--- config.mk ---
export PLATFORM = ihp-sg13g2
export DESIGN_NAME = da_bit_slicer
export DESIGN_NICKNAME = d
export VERILOG_FILES = /design/src/rtl/da_bit_slicer.sv
export SDC_FILE = /design/constraint.sdc
export NUM_CORES = 1
export LEC_CHECK = 0
export CAP_MARGIN = 20
export CORE_MARGIN = 20
export CORE_UTILIZATION = 25
export DETAILED_ROUTE_END_ITERATION = 16
export DONT_BUFFER_PORTS = 1
export GPL_TIMING_DRIVEN = 0
export HOLD_SLACK_MARGIN = 0.06
export RECOVER_POWER = 100
export SKIP_LAST_GASP = 1
export SYNTH_ARGS = -nofsm -noshare
export SYNTH_HDL_FRONTEND = slang
export SYNTH_SLANG_ARGS = --single-unit
--- constraint.sdc ---
create_clock -name clk_80 -period 2.54 [get_ports clk_80]
set_clock_uncertainty 0.15 [all_clocks]
set_input_delay 0.127 -clock clk_80 [delete_from_list [all_inputs] [get_ports clk_80]]
set_output_delay 0.127 -clock clk_80 [all_outputs]
set_load 0.01 [all_outputs]
--- src/rtl/da_bit_slicer.sv ---
// Bit-slice front end for the distributed-arithmetic core: takes TAPS parallel words and
// streams one TAPS-bit LUT address per cycle, LSB column first, flagging first/sign slices.
module da_bit_slicer #(
  parameter int unsigned TAPS  = 4,
  parameter int unsigned WIDTH = 4
) (
  input  logic                    clk_80,
  input  logic                    rst_80,
  input  logic                    in_valid_80,
  output logic                    in_ready_80,
  input  logic [TAPS*WIDTH-1:0]   in_data_80,
  output logic                    slice_valid_80,
  input  logic                    slice_ready_80,
  output logic [TAPS-1:0]         slice_80,
  output logic                    slice_first_80,
  output logic                    slice_last_80,
  output logic                    busy_80
);

  localparam int unsigned CntW = (WIDTH > 1) ? $clog2(WIDTH) : 1;
  localparam logic [CntW-1:0] CntLast = CntW'(WIDTH - 1);

  typedef enum logic [0:0] {StIdle, StShift} state_e;

  state_e           state_q, state_d;
  logic [CntW-1:0]  cnt_q, cnt_d;
  logic [WIDTH-1:0] word_q [TAPS];
  logic [WIDTH-1:0] word_d [TAPS];
  logic             at_last;
  logic             load;
  logic             shift;

  assign at_last = (cnt_q == CntLast);

  always_comb begin
    state_d     = state_q;
    cnt_d       = cnt_q;
    in_ready_80 = 1'b0;
    load        = 1'b0;
    shift       = 1'b0;
    for (int k = 0; k < TAPS; k++) begin
      word_d[k] = word_q[k];
    end

    case (state_q)
      StIdle: begin
        in_ready_80 = 1'b1;
        if (in_valid_80) begin
          load    = 1'b1;
          state_d = StShift;
        end
      end
      StShift: begin
        if (slice_ready_80) begin
          if (!at_last) begin
            shift = 1'b1;
            cnt_d = cnt_q + CntW'(1);
          end else begin
            // Sign slice consumed: take the next frame now for zero-bubble streaming.
            in_ready_80 = 1'b1;
            if (in_valid_80) begin
              load = 1'b1;
            end else begin
              state_d = StIdle;
            end
          end
        end
      end
      default: state_d = StIdle;
    endcase

    if (rst_80) begin
      in_ready_80 = 1'b0;
      load        = 1'b0;
    end

    if (load) begin
      cnt_d = '0;
    end
    for (int k = 0; k < TAPS; k++) begin
      if (load) begin
        word_d[k] = in_data_80[k*WIDTH +: WIDTH];
      end else if (shift) begin
        word_d[k] = word_q[k] >> 1;
      end
    end
  end

  always_ff @(posedge clk_80) begin
    if (rst_80) begin
      state_q <= StIdle;
      cnt_q   <= '0;
      for (int k = 0; k < TAPS; k++) begin
        word_q[k] <= '0;
      end
    end else begin
      state_q <= state_d;
      cnt_q   <= cnt_d;
      for (int k = 0; k < TAPS; k++) begin
        word_q[k] <= word_d[k];
      end
    end
  end

  // All outputs derive from registers only; slice is masked so IDLE shows zero.
  always_comb begin
    busy_80        = (state_q == StShift);
    slice_valid_80 = busy_80;
    slice_first_80 = busy_80 && (cnt_q == '0);
    slice_last_80  = busy_80 && at_last;
    for (int k = 0; k < TAPS; k++) begin
      slice_80[k] = busy_80 & word_q[k][0];
    end
  end

endmodule

==> impl_metrics.csv, run 1 <==
group,metric,value,unit
synth,yosysMostFrequentCell,"inv_1",
floorplanning,fp.dieArea,16400,sq um
synth,syn_area,1940,sq um
timing,hold_viol,0,
timing,fin_crit_sh,76.8,%
timing,tightest_slew,0.201,ns
synth,synth.top_cells.by_area,"dfrbpq_1 (48%), mux2_1 (11%), a221oi_1 (9.0%), inv_1 (8.7%), a21oi_1 (4.7%)",
power_and_ir_drop,cellPowerDensity,255,nW/um^2
power_and_ir_drop,max-vdd-ir-drop,790,uV
placement,routabilityCongestion,0.475,
grt,grt.overflow.total,0,
setup_path,crit_top_cell,"buf_1",
hold_path,hp-class,"in2reg",
floorplanning,core-area,7300,sq um
clock_tree,cts_made_buffers,5,
clock_tree,path_clk_slew,0.04,ns
clock_tree,cts_buffer_depth,2,
floorplanning,initial_utilization,26.6,%
synth,synthDistinctLibCells,20,
routing,route.detailed.drc,0,
clock_tree,h-tree-depth,2,
routing,viasPerCell,5.23,
synth,netlist_instances,121,
grt,grt_pass1_wl,6200,microns
placement,place_area,2120,sq um
clock_tree,clock_sinks,19,
routing,wl_metal2,2250,microns
cells_and_area,design_area,2550,sq um
floorplanning,die_w,128,microns
cells_and_area,insertedDiodeCount,0,
routing,routed_wl,4030,microns
cells_and_area,fin_nets,197,
setup_path,cp.arrival,1.87,ns
routing,dr.first_iter.drc_count,33,
floorplanning,die_y,128,microns
setup_path,critPathMaxStageDelay,0.37,ns
setup_path,crit_buf_inv,6,
run,maxCapViolations,0,
timing,rsz0062_at_grt,"false",
setup_path,cp.required,2.46,ns
placement,dp_hpwl,3110,microns
floorplanning,pin_count,29,
clock_tree,worst_skew_pair.late_latency,0.19,ns
setup_path,crit_chain,"buf_1 -> buf_1 -> nand3_1 -> buf_1 -> buf_1 -> buf_1 -> nand3_1 -> a21oi_1 -> dlygate4sd3_1",
synth,synth_top_cell_by_area,"dfrbpq_1",
clock_tree,ctsRootBufferMaster,"buf_4",
synth,yosys_warnings,1,
synth,yosysTopAreaCellShare,47.9,%
clock_tree,cts_tree,"done",
hold_path,min-delay-start,"rst_80",
timing,slew_viol_final,0,
cells_and_area,syn_to_final_growth,31.1,%
routing,wl_per_cell,22.9,microns
routing,dr.pass1.iters,4,
run_status,outcome,"completed",
synth,yosys_most_used_dff,"dfrbpq_1",
synth,synth_common_cells,"inv_1 (31), dfrbpq_1 (19), a221oi_1 (12), mux2_1 (12), a21oi_1 (10)",
synth,seq_area_frac_synth,47.9,%
grt,grt_pass1_vias,982,
cells_and_area,drive_above_1_share,2.84,%
synth,avgSynthCellArea,16.1,sq um
power_and_ir_drop,leakagePower,0.308,uW
synth,ys_seq_elements,19,
floorplanning,n_tap_cell,0,
setup_path,startpoint,"busy_80",
timing,tns,0,ns
placement,place.port_buffers,0,
setup_path,end_kind,"flop",
grt,antenna_found_initial,0,
routing,dr_wl_metal4,50,microns
timing,fin_crit,1.95,ns
floorplanning,rows,22,
routing,postRouteAntennaNets,0,
timing,setup_viol,0,
grt,grt_max_degree,9,
cells_and_area,fin_util,34.9,%
grt,grt_usage,3.65,%
timing,max-slew-margin-rel,92.0,%
setup_path,r2r_start,"busy_80",
routing,num_vias,920,
setup_path,path_max_fanout,8,
setup_path,cp_slowest_cell,"dlygate4sd3_1",
clock_tree,postCtsSetupRepairBufs,0,
setup_path,path_delay_family,"buffers and inverters",
setup_path,worstSetupPathType,"reg2reg",
routing,metal3WireLength,1730,microns
clock_tree,cts.repair.resized,0,
setup_path,start_kind,"flop",
timing,max_freq,513,MHz
timing,drv_fanout,0,
[worst paths after layout]
| kind | to | slack [ns] | depth (start not counted) |
|---|---|---|---|
| worst max-delay path | word_q[3][3] | 0.59 | 9 |
| worst min-delay path | word_q[1][3] | 0.06 | 4 |
| worst max register to register | word_q[3][3] | 0.59 | 9 |
| worst min register to register | word_q[0][3] | 0.15 | 2 |
[layout by cell type (no fill, tap or decap), drive strengths merged]
master       count
xor2             1
dfrbpq          19
mux2            12
o21ai            1
nand3            6
nand2            6
a221oi          12
nand4            1
tiehi           19
a21o             1
nor2             8
a22oi            1
a21oi           10
inv             32
dlygate4sd3     25
nand2b           1
nor2b            1
buf             20
[power by group]
group	switching, uW	internal [uW]	total [uW]
clock	71.3	73.6	145
combinational	36.1	41.4	77.6
sequential	3.96	423	427
total	111	538	650
[area by class of cell]
cell class | count | area (sq um)
Tie cell | 19 | 138
Buffer | 9 | 65.3
Multi-Input combinational cell | 61 | 715
Clock buffer | 5 | 72.6
Sequential cell | 19 | 931
Inverter | 31 | 169
Clock inverter | 1 | 5.44
Timing Repair Buffer | 31 | 452
Fill cell | 487 | 4760
[registers in the layout (all words and copies together) (netlist names)]
name	flops
word_q	16
busy_80	1
cnt_q	2
[tightest hold or removal path: stages]
cell and delay [ns]:
nand2b_1 0.06, a21oi_1 0.07, nand2_1 0.05, a21oi_1 0.05
[kinds of logic (layout without fill, tap and decap cells)]
logic type             Yosys count  count (layout)  share of synthesized area (%)
other                            1              19                          0.373
multiplexers                    12              12                           11.2
AO/OA/AOI/OAI                   25              25                           15.3
buffers and inverters           40              77                           14.9
XOR/XNOR                         1               1                          0.747
flip-flops                      19              19                           47.9
AND/OR/NAND/NOR                 23              23                           9.52
[routing by layer]
layer | vias up | part of all wire (%) | track usage [%]
Metal4 | 0 | 1.2 | 0
Metal5 | - | 0 | 0
Metal1 | 505 | - | -
Metal3 | 8 | 43 | 5.25
Metal2 | 407 | 56 | 9.92
[timing repair]
action | CTS | global route
setup endpoints to repair | 0 | 0
hold buffers | 25 | 0
endpoints found under the hold margin | 19 | 0
[stage by stage]
stage / cells / hold WS, ns / total power, uW / setup slack [ns]
3_3_place_gp: 139 / 0.0847 / 487 / 1.32
3_5_place_dp: 145 / 0.0842 / 492 / 0.958
6_report: 176 / 0.0583 / 650 / 0.589
4_1_cts: 176 / 0.0640 / 659 / 0.660
2_1_floorplan: 139 / 0.0715 / 478 / 1.40
5_1_grt: 176 / 0.0763 / 673 / 0.417
Note: power is estimated with default switching activity, not from simulation.
==> run 2, diff against run 1 <==
Clock period 2.54 ns to 1.95 ns, I/O delays scaled along.
==> run 2 against run 1 <==
Effect of this change:
- via count up 0.11%
- clock-buffer cell count unchanged
- first-iteration DRC count grew 21%
- fmax rose by 9.0%
- combinational power grew 35%
- register-to-register slack got worse by 0.43 ns
- flip-flop and latch count unchanged
- power grew 31%
- largest cell class unchanged
==> impl_metrics.csv, run 2 (synthesis results as in run 1) <==
group,metric,value,unit
cells_and_area,final_common_cell,"inv_1",
cells_and_area,syn_to_final_growth,34.6,%
clock_tree,path_clk_slew,0.04,ns
grt,antenna_found_initial,0,
timing,tightest_slew,0.194,ns
routing,viasPerCell,5.12,
floorplanning,initial_utilization,26.6,%
power_and_ir_drop,combPwrFrac,12.4,%
setup_path,r2r_start,"busy_80",
setup_path,startpoint,"busy_80",
setup_path,crit_buf_inv,5,
hold_path,hold_end,"word_q[3][2]",
setup_path,reg2reg_slack,0.16,ns
setup_path,cp_slowest_cell,"dlygate4sd3_1",
grt,grt_pass1_wl,6270,microns
run_status,outcome,"completed",
setup_path,start_kind,"flop",
timing,layout_setup_ws,0.160,ns
clock_tree,clock_sinks,19,
grt,grt_pass1_vias,993,
clock_tree,cts_buffer_depth,2,
clock_tree,ctsRootBufferMaster,"buf_4",
placement,place_inst,145,
cells_and_area,largest_register,"word_q",
floorplanning,die_w,128,microns
routing,dr.first_iter.drc_count,40,
cells_and_area,fin_nets,201,
timing,fin_crit_sh,91.8,%
grt,grt_max_degree,9,
routing,wl_per_cell,22.6,microns
power_and_ir_drop,leakagePower,0.305,uW
routing,route.detailed.drc,0,
routing,postRouteAntennaNets,0,
run,maxCapViolations,0,
power_and_ir_drop,p_seq_share,65.4,%
floorplanning,core-area,7300,sq um
timing,rsz0062_at_grt,"false",
clock_tree,worst_skew_pair.late_latency,0.19,ns
setup_path,cp.required,1.87,ns
floorplanning,fp.dieArea,16400,sq um
grt,grt_usage,3.68,%
timing,max_freq,559,MHz
cells_and_area,drive_above_1_share,5.00,%
setup_path,end_kind,"flop",
grt,grt.overflow.total,0,
hold_path,whs_path_depth,4,
clock_tree,cts_tree,"done",
routing,num_vias,921,
hold_path,hp-class,"in2reg",
routing,dr.pass1.iters,4,
placement,routabilityCongestion,0.475,
setup_path,crit_top_cell,"buf_1",
setup_path,path_delay_family,"buffers and inverters",
power_and_ir_drop,max-vdd-ir-drop,1030,uV
timing,hold_viol,0,
timing,setup_viol,0,
floorplanning,n_tap_cell,0,
timing,tns,0,ns
floorplanning,pin_count,29,
setup_path,worstSetupPathType,"reg2reg",
cells_and_area,fillers,484,
placement,dp_hpwl,3110,microns
setup_path,reg2reg_depth,7,
setup_path,crit_chain,"buf_1 -> buf_1 -> a21oi_1 -> buf_1 -> buf_1 -> a221oi_1 -> dlygate4sd3_1",
cells_and_area,largest_reg_flops,16,
cells_and_area,layoutNonFillerInstCount,180,
clock_tree,h-tree-depth,2,
timing,fin_crit,1.79,ns
timing,drv_fanout,0,
setup_path,reg2reg_to,"word_q[1][1]",
power_and_ir_drop,switching_power,146,uW
power_and_ir_drop,p_int,705,uW
routing,routed_wl,4060,microns
power_and_ir_drop,p_sw_share,17.1,%
setup_path,path_max_fanout,8,
setup_path,cp.arrival,1.71,ns
power_and_ir_drop,cellPowerDensity,325,nW/um^2
floorplanning,die_y,128,microns
hold_path,min-delay-start,"slice_ready_80",
clock_tree,cts_made_buffers,5,
cells_and_area,layout_common_cells,"inv_1 (32), dlygate4sd3_1 (27), dfrbpq_1 (19), tiehi (19), buf_1 (14)",
placement,place.port_buffers,0,
cells_and_area,insertedDiodeCount,0,
setup_path,critPathMaxStageDelay,0.40,ns
floorplanning,rows,22,
timing,max-slew-margin-rel,92.3,%
power_and_ir_drop,clkPwrFrac,22.2,%
placement,place_ws,0.368,ns
timing,slew_viol_final,0,
## run 2: area by class of cell
type                       count  area, sq um  share of cell area (%)
sequential                    19          931                    35.6
buffer                         9         79.8                    3.05
multi-input combinational     61          720                    27.5
timing repair buffer          35          501                    19.1
clock inverter                 1         5.44                   0.208
inverter                      31          169                    6.45
clock buffer                   5         72.6                    2.77
tie                           19          138                    5.27
## run 2: power by group through the flow
stage	clock network, uW	registers [uW]	logic (uW)
CTS	194	557	110
detailed placement	0	563	76.9
finish	189	557	105
global placement	0	563	71.9
floorplan	0	562	60.3
global route	207	557	117
## run 2: worst register-to-register path, delay by kind of cell, from the launching register on
| family | cells | stage delay [ns] |
|---|---|---|
| compound gates | 2 | 0.34 |
| buf+inv | 5 | 0.96 |
| flops | 1 | 0.22 |
## run 2: worst max path at each step
stage                        end  cells after the start
global route        word_q[3][3]                      7
floorplan           word_q[0][0]                      6
finish              word_q[1][1]                      7
detailed placement  word_q[0][2]                      8
CTS                 word_q[3][3]                      6
global placement    word_q[0][2]                      6
## run 2: what timing repair did
action / in CTS / in global routing
hold buffers: 27 / 0
setup buffers: 0 / 2
endpoints found under the setup margin: 0 / 2
endpoints found under the hold margin: 19 / 0
gates resized for setup: 0 / 2
## run 2: layer usage
metal	routed length, microns	share of wire (%)	track usage, %	up-vias
Metal5	0	0	0	-
Metal4	71	1.7	0	0
Metal3	1740	43	5.29	8
Metal2	2250	55	10.0	400
Metal1	-	-	-	513
## run 2: metrics by stage
stage / hold WS, ns / total power (uW) / instance area, sq um / util (%)
floorplan: 0.0420 / 622 / 2070 / -
global placement: 0.0552 / 635 / 2070 / 28.4
detailed placement: 0.0547 / 640 / 2120 / 29.0
CTS: 0.0860 / 861 / 2640 / 36.1
global route: 0.112 / 881 / 2620 / 35.8
finish: 0.103 / 851 / 2620 / 35.8
==> run 3, diff against run 2 <==
Settings changed: ABC_AREA set to 1.
==> run 3 against run 2 <==
Effect of this change:
- wire length up 22%
- critical endpoint is now word_q[3][1]
- hold slack better by 0.034 ns
- largest power group unchanged
- non-clock buffer count unchanged
- design area up 11%
- die area up 15%
- clock-buffer cell count unchanged
- combinational power up 22%
- first-iteration DRC count down 28%
- global-route usage up 0.11 points
==> impl_metrics.csv, run 3 <==
group,metric,value,unit
run_status,outcome,"completed",
placement,place_ws,0.394,ns
routing,wl_metal2,2480,microns
synth,avgSynthCellArea,14.9,sq um
synth,yosysMostFrequentCell,"nand2_2",
routing,top_layer_used,"Metal4",
floorplanning,n_tap_cell,0,
floorplanning,rows,25,
routing,dr_wl_metal4,79,microns
cells_and_area,largest_register,"word_q",
clock_tree,path_clk_slew,0.05,ns
routing,postRouteAntennaNets,0,
timing,max-slew-margin-rel,86.8,%
timing,layout_setup_ws,0.198,ns
routing,dr.pass1.iters,4,
synth,synthDistinctLibCells,17,
timing,max_freq,571,MHz
grt,grt_pass1_vias,1259,
setup_path,cp.required,1.86,ns
placement,dp_hpwl,3890,microns
power_and_ir_drop,cellPowerDensity,303,nW/um^2
setup_path,end_kind,"flop",
setup_path,path_max_fanout,8,
clock_tree,cts_buffer_depth,2,
timing,tightest_slew,0.330,ns
power_and_ir_drop,max-vdd-ir-drop,3470,uV
setup_path,cp.arrival,1.67,ns
synth,synth_top_cell_by_area,"dfrbpq_1",
power_and_ir_drop,leakagePower,0.402,uW
routing,num_vias,1116,
cells_and_area,syn_to_final_growth,22.5,%
timing,fin_crit,1.75,ns
placement,routabilityCongestion,0.504,
floorplanning,core-area,9160,sq um
routing,dr.first_iter.drc_count,29,
clock_tree,cts_made_buffers,5,
timing,setup_viol,0,
clock_tree,clock_sinks,19,
run,maxCapViolations,0,
synth,yosys_most_used_dff,"dfrbpq_1",
cells_and_area,final_common_cell,"inv_1",
clock_tree,h-tree-depth,2,
cells_and_area,drive_above_1_share,22.0,%
clock_tree,cts_tree,"done",
routing,wl_per_cell,23.2,microns
timing,slew_viol_final,0,
synth,ys_seq_elements,19,
placement,place.port_buffers,0,
floorplanning,die_w,137,microns
placement,place_inst,189,
timing,fin_crit_sh,89.8,%
routing,viasPerCell,5.21,
floorplanning,die_y,137,microns
synth,yosys_warnings,1,
grt,grt_pass1_wl,7970,microns
hold_path,hp-class,"in2reg",
routing,route.detailed.drc,0,
synth,syn_area,2370,sq um
clock_tree,ctsRootBufferMaster,"buf_4",
cells_and_area,insertedDiodeCount,0,
floorplanning,pin_count,29,
routing,routed_wl,4970,microns
synth,netlist_instances,159,
setup_path,worstSetupPathType,"in2reg",
timing,tns,0,ns
grt,grt_max_degree,9,
routing,metal3WireLength,2410,microns
grt,antenna_found_initial,0,
clock_tree,worst_skew_pair.late_latency,0.19,ns
cells_and_area,largest_reg_flops,16,
timing,hold_viol,0,
synth,yosysTopAreaCellShare,39.2,%
synth,synth.top_cells.by_area,"dfrbpq_1 (39%), nand2_2 (12%), nand3_1 (9.2%), a21oi_2 (8.0%), buf_8 (6.0%)",
cells_and_area,fin_nets,235,
grt,grt_usage,3.79,%
timing,rsz0062_at_grt,"false",
synth,synth_common_cells,"nand2_2 (26), inv_1 (24), nand3_1 (24), dfrbpq_1 (19), nand2_1 (17)",
grt,grt.overflow.total,0,
floorplanning,initial_utilization,25.9,%
timing,drv_fanout,0,
setup_path,start_kind,"primary input",
floorplanning,fp.dieArea,18900,sq um
cells_and_area,layout_common_cells,"inv_1 (25), nand3_1 (24), nand2_2 (23)",
cells_and_area,layoutNonFillerInstCount,214,
synth,seq_area_frac_synth,39.2,%
-- run 3: power breakdown --
part / switching, uW / internal [uW] / total (uW)
Combinational: 68.1 / 60.3 / 128
Clock: 95.0 / 95.9 / 191
Sequential: 7.45 / 553 / 560
-- run 3: through the flow --
stage | util (%) | total power, uW | hold slack (ns) | cell area, sq um
2_1_floorplan | - | 652 | 0.0640 | 2500
3_3_place_gp | 27.3 | 672 | 0.0685 | 2500
3_5_place_dp | 28.3 | 681 | 0.0631 | 2590
4_1_cts | 32.5 | 892 | 0.132 | 2980
5_1_grt | 31.7 | 912 | 0.163 | 2910
6_report | 31.7 | 880 | 0.137 | 2910
-- run 3: per-layer routing --
layer	vias to the layer above	track usage (%)
Metal5	-	0
Metal4	0	0
Metal2	483	9.02
Metal3	8	6.42
Metal1	625	-
-- run 3: logic make-up after synthesis --
logic type                Yosys count  share of synthesized area (%)
xor gates and xnor gates            1                          0.612
and+or+nand+nor                    81                           32.5
buffers and inverters              37                           16.7
other                               1                          0.306
DFF                                19                           39.2
AOI/OAI and AO/OA                  20                           10.6
-- run 3: worst max-delay path: stages --
cell and delay (ns):
dlygate4sd3_1 0.36, buf_1 0.11, buf_1 0.19, inv_1 0.16, dlygate4sd2_1 0.25, buf_1 0.20, nand4_1 0.18, nand2_2 0.07
a21oi_2 0.05
-- run 3: final cells by class --
type / instances / area [sq um]
buffer: 13 / 210
clock inverter: 1 / 5.44
multi-input combinational: 102 / 1020
clock buffer: 5 / 72.6
timing repair buffer: 31 / 397
tie: 19 / 138
fill: 644 / 6260
inverter: 24 / 131
sequential: 19 / 931
-- run 3: final timing paths --
path                       start            to  slack, ns  cells after the start
hold / removal    slice_ready_80  word_q[2][1]       0.14                      5
hold reg to reg     word_q[0][3]  word_q[0][3]       0.16                      2
setup reg to reg         busy_80  word_q[3][1]       0.24                      8
setup / recovery          rst_80  word_q[3][1]       0.20                      9
-- run 3: timing repair --
action | CTS | global route
gates resized for setup | 0 | 0
hold buffers | 19 | 0
endpoints found under the hold margin | 17 | 0
setup buffers | 0 | 0
